`src/rtl/ann_seq_pkg.sv`:
```
// rtl/ann_seq_pkg.sv - shared state codes, pattern modes and default sizes for the ANN stimulus sequencer
package ann_seq_pkg;

   localparam int N_IN_DEF   = 30;
   localparam int DATA_W_DEF = 10;
   localparam int N_OUT_DEF  = 3;

   typedef enum logic [3:0] {
      ST_IDLE  = 4'd0,
      ST_FILL  = 4'd1,
      ST_ARM   = 4'd2,
      ST_WAIT  = 4'd3,
      ST_FAULT = 4'd4
   } seq_state_e;

   localparam logic [1:0] MODE_CONST = 2'b00;
   localparam logic [1:0] MODE_ZERO  = 2'b01;
   localparam logic [1:0] MODE_RAMP  = 2'b10;
   localparam logic [1:0] MODE_EXT   = 2'b11;

endpackage

```
`src/rtl/ann_pattern_gen.sv`:
```
// rtl/ann_pattern_gen.sv - combinational feature element generator (const / zero / ramp / external)
module ann_pattern_gen
   import ann_seq_pkg::*;
#(
   parameter int DATA_W = DATA_W_DEF,
   parameter int IDX_W  = 5
) (
   input  logic [1:0]        mode,
   input  logic [DATA_W-1:0] const_val,
   input  logic [IDX_W-1:0]  idx,
   input  logic [DATA_W-1:0] ext_data,
   output logic [DATA_W-1:0] elem
);

   // ramp wraps modulo 2^DATA_W because the sum is kept at DATA_W bits
   always_comb begin
      elem = '0;
      case (mode)
         MODE_CONST: elem = const_val;
         MODE_ZERO:  elem = '0;
         MODE_RAMP:  elem = const_val + DATA_W'(idx);
         MODE_EXT:   elem = ext_data;
         default:    elem = '0;
      endcase
   end

endmodule

```
`src/rtl/ann_stimulus_sequencer.sv`:
```
// rtl/ann_stimulus_sequencer.sv - fill/start/wait/capture sequencer for the drowsiness ANN; optional watchdog via SEQ_TIMEOUT_EN
module ann_stimulus_sequencer
   import ann_seq_pkg::*;
#(
   parameter int N_IN        = N_IN_DEF,
   parameter int DATA_W      = DATA_W_DEF,
   parameter int N_OUT       = N_OUT_DEF,
   parameter int RUN_CNT_W   = 8,
   parameter int TIMEOUT_CYC = 1000000
) (
   input  logic                    Clock,
   input  logic                    Rst,
   input  logic [1:0]              mode_sel,
   input  logic [DATA_W-1:0]       const_val,
   input  logic                    go,
   input  logic [DATA_W-1:0]       ext_data,
   input  logic                    ext_valid,
   output logic                    ext_ready,
   output logic                    ann_start,
   input  logic                    ann_done,
   input  logic [N_OUT*DATA_W-1:0] ann_out,
   output logic [N_IN*DATA_W-1:0]  in_vec,
   output logic [N_OUT*DATA_W-1:0] res_vec,
   output logic                    res_valid,
   output logic                    busy,
   output logic [3:0]              state,
   output logic [RUN_CNT_W-1:0]    run_count,
   output logic                    timeout
);

   localparam int IDX_W = (N_IN > 1) ? $clog2(N_IN) : 1;

   seq_state_e              state_q, state_d;
   logic [1:0]              mode_q, mode_d;
   logic [IDX_W-1:0]        idx_q, idx_d;
   logic [N_IN*DATA_W-1:0]  in_vec_q, in_vec_d;
   logic [N_OUT*DATA_W-1:0] res_vec_q, res_vec_d;
   logic                    res_valid_q, res_valid_d;
   logic [RUN_CNT_W-1:0]    run_count_q, run_count_d;
   logic                    go_q, go_d;
   logic                    ann_start_q, ann_start_d;
   logic                    ext_ready_q, ext_ready_d;
   logic                    busy_q, busy_d;
   logic                    go_edge;
   logic                    beat;
   logic [DATA_W-1:0]       elem;

`ifdef SEQ_TIMEOUT_EN
   localparam int TO_W = (TIMEOUT_CYC > 1) ? $clog2(TIMEOUT_CYC) : 1;
   logic [TO_W-1:0] wait_cnt_q, wait_cnt_d;
   logic            timeout_q, timeout_d;
`else
   logic unused_timeout_cfg;
   assign unused_timeout_cfg = (TIMEOUT_CYC > 0);
`endif

   ann_pattern_gen #(
      .DATA_W (DATA_W),
      .IDX_W  (IDX_W)
   ) u_pattern_gen (
      .mode      (mode_q),
      .const_val (const_val),
      .idx       (idx_q),
      .ext_data  (ext_data),
      .elem      (elem)
   );

   assign go_edge = go & ~go_q;
   assign beat    = (state_q == ST_FILL) &&
                    ((mode_q != MODE_EXT) || (ext_valid && ext_ready_q));

   // next-state logic: run sequencing, element writes and result capture
   always_comb begin
      state_d     = state_q;
      mode_d      = mode_q;
      idx_d       = idx_q;
      in_vec_d    = in_vec_q;
      res_vec_d   = res_vec_q;
      res_valid_d = res_valid_q;
      run_count_d = run_count_q;
      go_d        = go;
`ifdef SEQ_TIMEOUT_EN
      wait_cnt_d  = wait_cnt_q;
      timeout_d   = timeout_q;
`endif
      case (state_q)
         ST_IDLE, ST_FAULT: begin
            if (go_edge) begin
               idx_d       = '0;
               res_valid_d = 1'b0;
               mode_d      = mode_sel;
               state_d     = ST_FILL;
`ifdef SEQ_TIMEOUT_EN
               timeout_d   = 1'b0;
`endif
            end
         end
         ST_FILL: begin
            if (beat) begin
               in_vec_d[idx_q*DATA_W +: DATA_W] = elem;
               if (idx_q == IDX_W'(N_IN - 1)) begin
                  state_d = ST_ARM;
               end else begin
                  idx_d = idx_q + IDX_W'(1);
               end
            end
         end
         ST_ARM: begin
            state_d = ST_WAIT;
`ifdef SEQ_TIMEOUT_EN
            wait_cnt_d = '0;
`endif
         end
         ST_WAIT: begin
            if (ann_done) begin
               res_vec_d   = ann_out;
               res_valid_d = 1'b1;
               run_count_d = run_count_q + RUN_CNT_W'(1);
               state_d     = ST_IDLE;
            end
`ifdef SEQ_TIMEOUT_EN
            else if (wait_cnt_q == TO_W'(TIMEOUT_CYC - 1)) begin
               state_d   = ST_FAULT;
               timeout_d = 1'b1;
            end else begin
               wait_cnt_d = wait_cnt_q + TO_W'(1);
            end
`endif
         end
         default: state_d = ST_IDLE;
      endcase

      ann_start_d = (state_d == ST_ARM);
      ext_ready_d = (state_d == ST_FILL) && (mode_d == MODE_EXT);
      busy_d      = (state_d != ST_IDLE) && (state_d != ST_FAULT);
   end

   // single state register for the FSM and all registered outputs
   always_ff @(posedge Clock) begin
      if (!Rst) begin
         state_q     <= ST_IDLE;
         mode_q      <= MODE_CONST;
         idx_q       <= '0;
         in_vec_q    <= '0;
         res_vec_q   <= '0;
         res_valid_q <= 1'b0;
         run_count_q <= '0;
         go_q        <= 1'b0;
         ann_start_q <= 1'b0;
         ext_ready_q <= 1'b0;
         busy_q      <= 1'b0;
`ifdef SEQ_TIMEOUT_EN
         wait_cnt_q  <= '0;
         timeout_q   <= 1'b0;
`endif
      end else begin
         state_q     <= state_d;
         mode_q      <= mode_d;
         idx_q       <= idx_d;
         in_vec_q    <= in_vec_d;
         res_vec_q   <= res_vec_d;
         res_valid_q <= res_valid_d;
         run_count_q <= run_count_d;
         go_q        <= go_d;
         ann_start_q <= ann_start_d;
         ext_ready_q <= ext_ready_d;
         busy_q      <= busy_d;
`ifdef SEQ_TIMEOUT_EN
         wait_cnt_q  <= wait_cnt_d;
         timeout_q   <= timeout_d;
`endif
      end
   end

   assign state     = state_q;
   assign in_vec    = in_vec_q;
   assign res_vec   = res_vec_q;
   assign res_valid = res_valid_q;
   assign run_count = run_count_q;
   assign ann_start = ann_start_q;
   assign ext_ready = ext_ready_q;
   assign busy      = busy_q;
`ifdef SEQ_TIMEOUT_EN
   assign timeout   = timeout_q;
`else
   assign timeout   = 1'b0;
`endif

endmodule

```
`config.mk`:
```
export PLATFORM = asap7
export DESIGN_NAME = ann_stimulus_sequencer
export DESIGN_NICKNAME = d
export VERILOG_FILES = /design/src/rtl/ann_seq_pkg.sv /design/src/rtl/ann_pattern_gen.sv /design/src/rtl/ann_stimulus_sequencer.sv
export SDC_FILE = /design/constraint.sdc
export NUM_CORES = 1
export LEC_CHECK = 0
export BUFFER_PORTS_ARGS = -buffer_cell BUFx2_ASAP7_75t_R
export CORE_MARGIN = 2.5
export CORE_UTILIZATION = 50
export CORNER = WC
export DETAILED_ROUTE_END_ITERATION = 16
export PLACE_DENSITY_LB_ADDON = 0.3
export SLEW_MARGIN = 20
export SYNTH_ARGS = -nofsm -noshare
export SYNTH_HDL_FRONTEND = slang
export SYNTH_SLANG_ARGS = --single-unit
```
`constraint.sdc`:
```
# times in ps, capacitances in fF
create_clock -name Clock -period 826 [get_ports Clock]
set_input_delay 41.3 -clock Clock [delete_from_list [all_inputs] [get_ports Clock]]
set_output_delay 41.3 -clock Clock [all_outputs]
set_load 2 [all_outputs]
```
`asap7_excerpts/config.mk`:
```
# Some lines of asap7/config.mk
# The design's config.mk overrides what is set with ?=.
export DONT_USE_CELLS          = *x1p*_ASAP7* *xp*_ASAP7*
export DONT_USE_CELLS          += SDF* ICG*
export MIN_ROUTING_LAYER       ?= M2
export MIN_CLK_ROUTING_LAYER   ?= M4
export MAX_ROUTING_LAYER       ?= M7
```
`asap7_excerpts/tech.lef`:
```
# Some lines of asap7/lef/asap7_tech_1x_201209.lef
LAYER M1
  TYPE ROUTING ;
  DIRECTION VERTICAL ;
  PITCH 0.036 ;
  WIDTH 0.018 ;
END M1
LAYER M2
  TYPE ROUTING ;
  DIRECTION HORIZONTAL ;
  WIDTH 0.018 ;
  PITCH 0.045 0.036 ;
END M2
LAYER M3
  TYPE ROUTING ;
  DIRECTION VERTICAL ;
  PITCH 0.036 ;
  WIDTH 0.018 ;
END M3
LAYER M4
  TYPE ROUTING ;
  DIRECTION HORIZONTAL ;
  PITCH 0.048 ;
  WIDTH 0.024 ;
END M4
LAYER M5
  TYPE ROUTING ;
  DIRECTION VERTICAL ;
  PITCH 0.048 ;
  WIDTH 0.024 ;
END M5
LAYER M6
  TYPE ROUTING ;
  DIRECTION HORIZONTAL ;
  PITCH 0.064 ;
  WIDTH 0.032 ;
END M6
LAYER M7
  TYPE ROUTING ;
  DIRECTION VERTICAL ;
  PITCH 0.064 ;
  WIDTH 0.032 ;
  TYPE ROUTING ;
  DIRECTION VERTICAL ;
END M7
# Some lines of asap7/lef/asap7sc7p5t_28_R_1x_220121a.lef
SITE asap7sc7p5t
  CLASS CORE ;
  SIZE 0.054 BY 0.270 ;
END asap7sc7p5t
```
`asap7_excerpts/setRC.tcl`:
```
# Some lines of asap7/setRC.tcl
# kohm/um and fF/um, for estimates until the routed wires are extracted.
set_layer_rc -layer M2 -resistance 4.62311E-02 -capacitance 1.84542E-01
set_layer_rc -layer M3 -resistance 3.63251E-02 -capacitance 1.53955E-01
set_layer_rc -layer M4 -resistance 2.03083E-02 -capacitance 1.89434E-01
set_layer_rc -layer M5 -resistance 1.93005E-02 -capacitance 1.71593E-01
set_layer_rc -layer M6 -resistance 1.18619E-02 -capacitance 1.76146E-01
set_layer_rc -layer M7 -resistance 1.25311E-02 -capacitance 1.47030E-01
set_wire_rc -signal -resistance 3.23151E-02 -capacitance 1.73323E-01
set_wire_rc -clock -resistance 5.13971E-02 -capacitance 1.44549E-01
```
`asap7_excerpts/cells.lib`:
```
/* An excerpt, not the whole library; the values are those that the flow read. Cells: for some kinds
   of gate, the type with the most instances after synthesis. Some cells of the worst setup path
   after layout are included. Delay tables are given for some arcs of that path. All files have the
   units and conditions of the first. Everything else is left out. */
/* asap7/lib/NLDM/asap7sc7p5t_AO_RVT_SS_nldm_211120.lib.gz */
library (asap7sc7p5t_AO_RVT_SS_nldm_211120) {
  delay_model : table_lookup;
  capacitive_load_unit (1,ff);
  leakage_power_unit : "1pW";
  time_unit : "1ps";
  voltage_unit : "1V";
  nom_temperature : 100;
  nom_voltage : 0.63;
  operating_conditions (PVT_0P63V_100C) {
    process : 1;
    temperature : 100;
    voltage : 0.63;
  }
  cell (AO21x1_ASAP7_75t_R) {
    area : 0.08748;
    leakage_power () {
      value : 1595.57;
    }
    pin (Y) {
      direction : output;
      function : "(A1 * A2) + (B)";
      max_capacitance : 46.08;
    }
    pin (A1) {
      direction : input;
      capacitance : 0.514506;
      rise_capacitance : 0.514506;
      fall_capacitance : 0.50706;
    }
    pin (A2) {
      direction : input;
      capacitance : 0.528252;
      rise_capacitance : 0.528014;
      fall_capacitance : 0.528252;
    }
    pin (B) {
      direction : input;
      capacitance : 0.529141;
      rise_capacitance : 0.525341;
      fall_capacitance : 0.529141;
    }
  }
}
/* asap7/lib/NLDM/asap7sc7p5t_INVBUF_RVT_SS_nldm_220122.lib.gz */
library (asap7sc7p5t_INVBUF_RVT_SS_nldm_211120) {
  lu_table_template (delay_template_7x7_x1) {
    variable_1 : input_net_transition;
    variable_2 : total_output_net_capacitance;
  }
  cell (BUFx2_ASAP7_75t_R) {
    area : 0.0729;
    leakage_power () {
      value : 1885.9;
    }
    pin (Y) {
      direction : output;
      function : "A";
      max_capacitance : 92.16;
      timing () {
        related_pin : "A";
        timing_sense : positive_unate;
        timing_type : combinational;
        cell_fall (delay_template_7x7_x1) {
          index_1 ("5, 10, 20, 40, 80, 160, 320");
          index_2 ("1.44, 2.88, 5.76, 11.52, 23.04, 46.08, 92.16");
          values ( \
            "27.6902, 32.3373, 40.2369, 54.6986, 82.7959, 138.678, 250.223", \
            "29.3422, 33.9744, 41.8852, 56.3616, 84.4575, 140.361, 251.908", \
            "32.9584, 37.607, 45.5072, 60.0092, 88.1342, 144.035, 255.588", \
            "39.9892, 44.6455, 52.5143, 66.8659, 94.9252, 150.788, 262.339", \
            "51.0861, 56.051, 64.2226, 78.8034, 106.827, 162.144, 273.686", \
            "65.5947, 71.0918, 79.6918, 94.6481, 122.853, 178.479, 288.892", \
            "84.2326, 90.3932, 99.7744, 115.247, 143.56, 199.475, 310.949" \
          );
        }
      }
    }
    pin (A) {
      direction : input;
      capacitance : 0.5065;
      rise_capacitance : 0.5065;
      fall_capacitance : 0.506375;
    }
  }
  cell (INVx1_ASAP7_75t_R) {
    area : 0.04374;
    leakage_power () {
      value : 707.158;
    }
    pin (Y) {
      direction : output;
      function : "!A";
      max_capacitance : 46.08;
    }
    pin (A) {
      direction : input;
      capacitance : 0.578766;
      rise_capacitance : 0.578766;
      fall_capacitance : 0.578112;
    }
  }
}
/* asap7/lib/NLDM/asap7sc7p5t_SEQ_RVT_SS_nldm_220123.lib */
library (asap7sc7p5t_SEQ_RVT_SS_nldm_220123) {
  cell (DFFHQNx1_ASAP7_75t_R) {
    area : 0.2916;
    leakage_power () {
      value : 3148.24;
    }
    pin (QN) {
      direction : output;
      function : "IQN";
      max_capacitance : 46.08;
    }
    pin (CLK) {
      direction : input;
      capacitance : 0.446638;
      rise_capacitance : 0.446567;
      fall_capacitance : 0.446638;
    }
    pin (D) {
      direction : input;
      capacitance : 0.524726;
      rise_capacitance : 0.524726;
      fall_capacitance : 0.518657;
    }
    ff (IQN,IQNN) {
      clocked_on : "CLK";
      next_state : "!D";
    }
  }
}
/* asap7/lib/NLDM/asap7sc7p5t_SIMPLE_RVT_SS_nldm_211120.lib.gz */
library (asap7sc7p5t_SIMPLE_RVT_SS_nldm_211120) {
  lu_table_template (delay_template_7x7_x1) {
    variable_1 : input_net_transition;
    variable_2 : total_output_net_capacitance;
  }
  cell (AND2x2_ASAP7_75t_R) {
    area : 0.08748;
    leakage_power () {
      value : 2258.46;
    }
    pin (Y) {
      direction : output;
      function : "(A * B)";
      max_capacitance : 92.16;
    }
    pin (A) {
      direction : input;
      capacitance : 0.447496;
      rise_capacitance : 0.447496;
      fall_capacitance : 0.437154;
    }
    pin (B) {
      direction : input;
      capacitance : 0.490388;
      rise_capacitance : 0.489888;
      fall_capacitance : 0.490388;
    }
  }
  cell (AND3x1_ASAP7_75t_R) {
    area : 0.08748;
    pin (Y) {
      direction : output;
      function : "(A * B * C)";
      max_capacitance : 46.08;
      timing () {
        related_pin : "C";
        timing_sense : positive_unate;
        timing_type : combinational;
        cell_rise (delay_template_7x7_x1) {
          index_1 ("5, 10, 20, 40, 80, 160, 320");
          index_2 ("0.72, 1.44, 2.88, 5.76, 11.52, 23.04, 46.08");
          values ( \
            "34.1671, 40.0659, 50.325, 69.287, 106.292, 179.949, 327.05", \
            "35.3801, 41.2775, 51.5243, 70.4893, 107.495, 181.143, 328.236", \
            "37.4584, 43.3285, 53.571, 72.5493, 109.565, 183.218, 330.315", \
            "41.2338, 47.1267, 57.3482, 76.3289, 113.352, 187.009, 334.128", \
            "47.3412, 53.3992, 63.8947, 83.0765, 120.132, 193.68, 340.797", \
            "56.6691, 63.0106, 73.7099, 93.0475, 130.483, 204.179, 351.303", \
            "70.0145, 76.8904, 88.2058, 107.824, 145.312, 219.354, 366.719" \
          );
        }
      }
    }
    pin (A) {
      direction : input;
      capacitance : 0.548668;
      rise_capacitance : 0.547046;
      fall_capacitance : 0.548668;
    }
    pin (B) {
      direction : input;
      capacitance : 0.511133;
      rise_capacitance : 0.511133;
      fall_capacitance : 0.501984;
    }
    pin (C) {
      direction : input;
      capacitance : 0.510343;
      rise_capacitance : 0.510343;
      fall_capacitance : 0.499426;
    }
  }
}
```
Yosys cells after proc, flatten, opt, wreduce, memory -nomap -nowiden
Index checks and enable logic that the tools add are counted.
{ "totals": {"latchBits": 0, "mem_count": 0, "in_bits": 57, "ff_bits": 354, "output_inout_bits": 347, "romBits": 0, "elab_cells": 68, "ramBits": 0} }
{ "classes": {"n_reduce_logical": 15, "n_shift": 2, "addsub": 4, "div_mod_pow": 0, "mux": 16, "multipliers": 1, "eq_ne": 17, "n_bitwise": 2, "n_lt_le_gt_ge": 0} }
{ "ops": {"columns": ["op", "count"], "rows": [
  ["$bwmux W300", 1],
  ["$shift A10 B34 Y300 const A", 1],
  ["$shiftx A10 B34 Y300", 1],
  ["$pmux W10 S4", 1],
  ["$neg A9 Y34", 1],
  ["$mux W4", 4],
  ["$pmux W4 S4", 1],
  ["$mux W5", 3],
  ["$eq A4 B2 Y1 const B", 3],
  ["$add A10 B5 Y10", 1],
  ["$ne A2 B2 Y1 const B", 5],
  ["$pmux W5 S2", 1],
  ["$add A8 B1 Y8 const B", 1],
  ["$eq A4 B1 Y1 const B", 2],
  ["$mul A5 B3 Y8 const B", 1],
  ["$eq A2 B2 Y1 const B", 3],
  ["$add A5 B1 Y5 const B", 1],
  ["$eq A5 B5 Y1 const B", 1],
  ["$eq A4 B3 Y1 const B", 1],
  ["$logic_and A1 B1 Y1", 4],
  ["$logic_not A4 Y1", 1],
  ["$mux W2", 2],
  ["$ne A4 B3 Y1 const B", 1],
  ["$reduce_and A2 Y1", 2],
  ["other kinds (12)", 14]
]} }

Logic depth before layout (Yosys ltp)
{ "logic_depth": {"depth_word": 7, "depth_mapped": 16, "ltp_nobuf": 13} }

Cells and area by module
From an unflattened synthesis, not the netlist that was laid out.
{ "unflattened": {"cells_unflattened": 2353, "area_unflattened_um2": 274.527} }
{ "modules_own_cells": {"columns": ["mod", "cells_per_inst", "area_each_um2", "seq_area_each_um2", "instances"], "rows": [
  ["ann_stimulus_sequencer", 2270, 265.779, 102.935, 1],
  ["ann_pattern_gen", 83, 8.748, 0.000, 1]
]} }

Least setup slack after synthesis
OpenSTA, ideal clock, no wires.
{ "synth_timing": {"path_kind": "reg-to-reg", "start": "reg idx_q[0]", "end": "reg in_vec_q[218] (netlist: in_vec[218])", "setup_slack_ps": 47.6, "path_stages_with_launch": 16, "t_arrival_ps": 770.2, "setup_ps": 8.2, "required_ps": 817.8, "period_less_slack_ps": 778.4, "cell_sequence": "DFFHQNx1 -> BUFx6f -> INVx2 -> BUFx2 -> AND2x2 -> FAx1 -> MAJx2 -> OR4x1 -> AND5x1 -> AO221x1 -> AO221x1 -> AO33x2 -> OR3x2 -> BUFx6f -> AO32x1 -> BUFx3"} }
{ "synth_via": {"elab_chain_cells": 4, "elab_cells_between_ends": 7, "cone_classes": "add/sub: 2; mul: 1; shift: 2; mux: 2"} }
{ "synth_lines": {"columns": ["element", "line", "text"], "rows": [
  ["from (decl)", "ann_stimulus_sequencer.sv:35", "logic [IDX_W-1:0] idx_q, idx_d;"],
  ["from (signal assigned)", "ann_stimulus_sequencer.sv:159", "idx_q <= idx_d;"],
  ["$mul A5 B3 Y8 / $add A10 B5 Y10 (equally long branches)", "ann_stimulus_sequencer.sv:100, ann_pattern_gen.sv:21", null],
  ["$neg A9 Y34 / $pmux W10 S4 (equally long branches)", "ann_stimulus_sequencer.sv:100, ann_pattern_gen.sv:18", null],
  ["$shiftx A10 B34 Y300 / $shift A10 B34 Y300 (equally long branches)", "ann_stimulus_sequencer.sv:100", "in_vec_d[idx_q*DATA_W +: DATA_W] = elem;"],
  ["$bwmux W300 (*)", "ann_stimulus_sequencer.sv:100", null],
  ["to (signal assigned)", "ann_stimulus_sequencer.sv:160", "in_vec_q <= in_vec_d;"],
  ["to (decl)", "ann_stimulus_sequencer.sv:36", "logic [N_IN*DATA_W-1:0] in_vec_q, in_vec_d;"]
]} }
Every way passes the cells marked *; elsewhere a longest branch is shown, timed or not.
A chain may end at the register's enable or synchronous reset.

Worst setup path after layout
{ "layout_timing": {"start": "reg idx_q[1]", "end": "reg in_vec_q[105] (netlist: in_vec[105])"} }
The elaborated chain is that of the path after synthesis.

Cells and area after synthesis, for the excerpt's cell types
{ "synth_cells_by_type": {"columns": ["cell_type", "count", "total_area_um2"], "rows": [
  ["INVx1", 373, 16.315],
  ["DFFHQNx1", 353, 102.935],
  ["BUFx2", 287, 20.922],
  ["AO21x1", 167, 14.609],
  ["AND2x2", 137, 11.985],
  ["AND3x1", 137, 11.985],
  ["types not in the excerpt (43)", 648, 70.815],
  ["total", 2102, 249.566]
]} }

Worst setup path after layout, arc by arc
With extracted wires. A load is pins plus wire; the timer also models wire resistance, so a delay can differ from the table's value at that load.
{ "layout_path_start": {"path_kind": "reg-to-reg", "launch_clk_at_ps": 134.8} }
{ "layout_arcs": {"columns": ["cell_type", "arc", "edge_in_out", "wire_delay_in_ps", "input_transition_ps", "fanout", "load_fF", "cell_delay_ps"], "rows": [
  ["DFFHQNx2", "CLK->QN", "rise->fall", 0.0, 24.9, 2, 4.95, 114.7],
  ["BUFx2", "A->Y", "fall->fall", 0.3, 62.5, 26, 21.49, 93.2],
  ["AND2x2", "B->Y", "fall->fall", 5.7, 126.3, 5, 3.24, 67.1],
  ["AND2x2", "B->Y", "fall->fall", 0.2, 28.4, 3, 3.10, 41.9],
  ["AO21x1", "B->Y", "fall->fall", 0.1, 25.5, 2, 1.71, 42.3],
  ["XNOR2x2", "B->Y", "fall->rise", 0.1, 26.4, 11, 9.89, 76.2],
  ["AND2x2", "B->Y", "rise->rise", 0.8, 83.0, 12, 8.06, 72.1],
  ["AO21x1", "A2->Y", "rise->rise", 1.0, 67.6, 3, 3.45, 58.6],
  ["NAND3x1", "B->Y", "rise->fall", 0.3, 57.6, 7, 5.29, 44.6],
  ["INVx1", "A->Y", "fall->rise", 0.5, 66.3, 2, 1.19, 29.9],
  ["AND3x1", "C->Y", "rise->rise", 0.1, 35.4, 4, 3.17, 58.0],
  ["AO32x1", "B2->Y", "rise->rise", 0.9, 58.3, 1, 0.86, 46.4]
]} }
{ "layout_capture": {"t_arrival_ps": 889.9, "required_ps": 927.5, "setup_slack_ps": 37.6} }

==> summary.txt <==
Placed design
  – Dpl ws: 73.4 ps
  – Dpl hpwl: 5.89 mm
  – RePlAce Congestion: 0.594
  – Area after DPL: 263 sq um
  – Port Buf Inserts: 401

Routing
  – Antenna-violating nets left: 0
  – Vias per std cell: 7.92
  – M3 wire length: 3.46 mm
  – DR pass1 iterations: 4
  – Routed len/inst: 3.13 um
  – M2 Wirelength: 2.57 mm
  – Vias: 19806
  – M4 wire len: 1.30 mm
  – Routed wire length: 7.82 mm
  – Initial drt markers: 589
  – Residual DRC: 0

Die
  – Die Span Y: roughly 27 um
  – Core box area: 494 sq um
  – IO Count: 404
  – Initial Utilization: 50.5%
  – Chip width: 27.3 um
  – Core Rows: 82
  – DIE AREA: 748 sq um

Logic synthesis
  – Asr flop ratio synth: 0%
  – Cells after Synth: 2102
  – Sequential share of the synthesized area: 41.2%
  – Syn. warnings: 1
  – Average size of a mapped cell: roughly 0.12 sq um
  – Synth Flop Type: DFFHQNx1
  – Post-Synthesis Cell Area: 250 sq um
  – Synth unique cells: 49
  – Flops & latches, synth: 353

Global route
  – Global-route wire length before repair: approximately 11 mm
  – Pin count of the biggest net entering global routing: 122
  – GR Overflow Total: 0
  – Vias in the first global route: 17131
  – GRT Util Overall: 11.9%

Critical path
  – Crit-path max FO: 26
  – Critical path class: reg2reg
  – Required @ worst endpoint: approximately 900 ps
  – Startpoint types: flip-flop
  – Crit path capture type: flip-flop
  – FF-to-FF setup slack: 38 ps
  – Worst path arrival time: about 890 ps

Timing
  – Slew @ Worst Pin: around 280 ps
  – Final Skew: between 10 and 15 ps
  – Setup_tns: 0 ps
  – Final period utilization: a little over nine tenths
  – Slew HR: between 10% and 20%
  – Setup ws final: 37.6 ps
  – Min Tclk post-route: between 700 and 800 ps
  – Final hold violation count: 0
  – Max Clock Freq: 1270 MHz
  – RSZ-0062 raised after global routing: false
  – Max Transition Viols Final: 0
  – Setup-failing EPs final: 0

Final layout
  – Layout cell share with drive strength beyond 1: 42.4%
  – Layout Nets: 2379
  – ANT cells: 0
  – Commonest non-fill, non-tap cell in the layout: BUFx2
  – Area delta synth->final: 11.0%
  – Fillcell total: 2576
  – Final std cell area, no fill: around 280 sq um
  – Most frequent cells in the layout: BUFx2, INVx1, DFFHQNx1

Power
  – Net Sw Frac: 22.9%
  – P_int: 578 uW
  – Sequential fraction of design power: 53.4%
  – Pleak: 4.24 uW
  – Worst VDD drop: 1.73 mV
  – Gate power share: 6.7%
  – Clock Power Share: 40.0%
  – Sw Pwr: 172 uW
  – Pwr/cell area: 2720 nW/um^2

CTS
  – Clock Latency Late Sink: 135 ps
  – Max Root-Sink Buffers: 3
  – Clock slew at reported path FFs: about 25 ps
  – Clock Sink Count: 353
  – CTS tree: done
  – Clock Root Buffer: BUFx8
  – CTS Buf Count: 21
  – CTS H-tree depth: 1
  – Number of buffers added for setup after CTS: 0

Outcome
  – Outcome: finished clean

Min path
  – Worst min path class: in2reg

Run
  – Max_cap viols: 0
-- state kept, by name, summed over array words and instances, names as in the netlist --
name       count
run_count      8
ann_start      1
busy           1
in_vec       300
state          3
res_vec       30
mode_q         2
res_valid      1
idx_q          5
go_q           1
ext_ready      1
-- power groups by stage --
stage / sequential, uW / combinational (uW) / clock [uW]
3_3_place_gp: 417 / 44.6 / 0
3_5_place_dp: 417 / 45.0 / 0
2_1_floorplan: 416 / 36.5 / 0
4_1_cts: 403 / 49.4 / 303
6_report: 403 / 50.2 / 302
5_1_grt: 403 / 51.8 / 315
-- layer usage --
layer	up-vias	GRT usage [%]	part of all wire (%)
M1	7180	-	-
M2	10518	25.1	33
M3	1754	22.8	44
M4	350	6.61	17
M5	4	3.99	6.2
M6	0	0	0
M7	-	0	0
-- worst paths after layout --
kind	startpoint	endpoint	cells past startpoint
worst max-delay path	idx_q[1]	in_vec[105]	11
worst max register to register	idx_q[1]	in_vec[105]	11
worst min register to register	in_vec[157]	in_vec[157]	2
worst min-delay path	Rst	in_vec[245]	2
-- Yosys cell counts (all sizes together), types with 21 or more instances --
| cell | n | area (sq um) |
|---|---|---|
| AND2 | 137 | 12.0 |
| AND3 | 138 | 12.1 |
| AO21 | 176 | 15.5 |
| AO32 | 73 | 8.51 |
| BUF | 306 | 23.2 |
| DFFHQN | 353 | 103 |
| INV | 376 | 16.6 |
| NAND2 | 107 | 9.36 |
| NOR2 | 34 | 2.97 |
| OA21 | 119 | 12.1 |
| OA211 | 125 | 14.6 |
| OR2 | 21 | 1.84 |
| OR3 | 24 | 2.13 |
-- area by class of cell --
type | count | area [sq um] | share of cell area (%)
clock inverter | 6 | 0.846 | 0.305
clock buffer | 32 | 7.86 | 2.84
multi-input combinational | 1066 | 107 | 38.5
sequential | 353 | 103 | 37.2
inverter | 376 | 16.6 | 5.99
tie | 2 | 0.0875 | 0.0316
timing repair buffer | 501 | 37.1 | 13.4
tap | 164 | 4.78 | 1.73
-- kinds of logic (layout without fill, tap and decap cells) --
| group | count (synthesis) | count (layout) | share of synthesized area, % |
|---|---|---|---|
| compound gates | 544 | 544 | 23.4 |
| fa+ha+maj | 5 | 5 | 0.292 |
| buf+inv | 682 | 915 | 16.0 |
| simple gates | 498 | 498 | 17.9 |
| flops | 353 | 353 | 41.2 |
| xor+xnor | 19 | 19 | 1.23 |
| other cells | 1 | 2 | 0.0175 |
-- worst max-delay path, stage by stage, from the launching register on --
cell	delay [ps]
DFFHQNx2	115
BUFx2	93
AND2x2	67
AND2x2	42
AO21x1	42
XNOR2x2	76
AND2x2	72
AO21x1	59
NAND3x1	45
INVx1	30
AND3x1	58
AO32x1	46
-- stage by stage --
| step | utilization [%] | power, uW | std cells | hold WS, ps |
|---|---|---|---|---|
| floorplan | - | 453 | 2103 | 52.3 |
| global placement | 53.3 | 461 | 2391 | 83.3 |
| detailed placement | 53.3 | 462 | 2391 | 83.7 |
| CTS | 56.0 | 755 | 2498 | 0.505 |
| global route | 56.1 | 769 | 2500 | 4.32 |
| finish | 56.1 | 755 | 2500 | 7.39 |
-- what timing repair did --
| item | 4_1_cts | 5_1_grt |
|---|---|---|
| hold buffers | 69 | 0 |
| hold endpoints to repair | 38 | 0 |
| resized for setup | 0 | 0 |
Note: power is estimated with default switching activity, not from simulation.
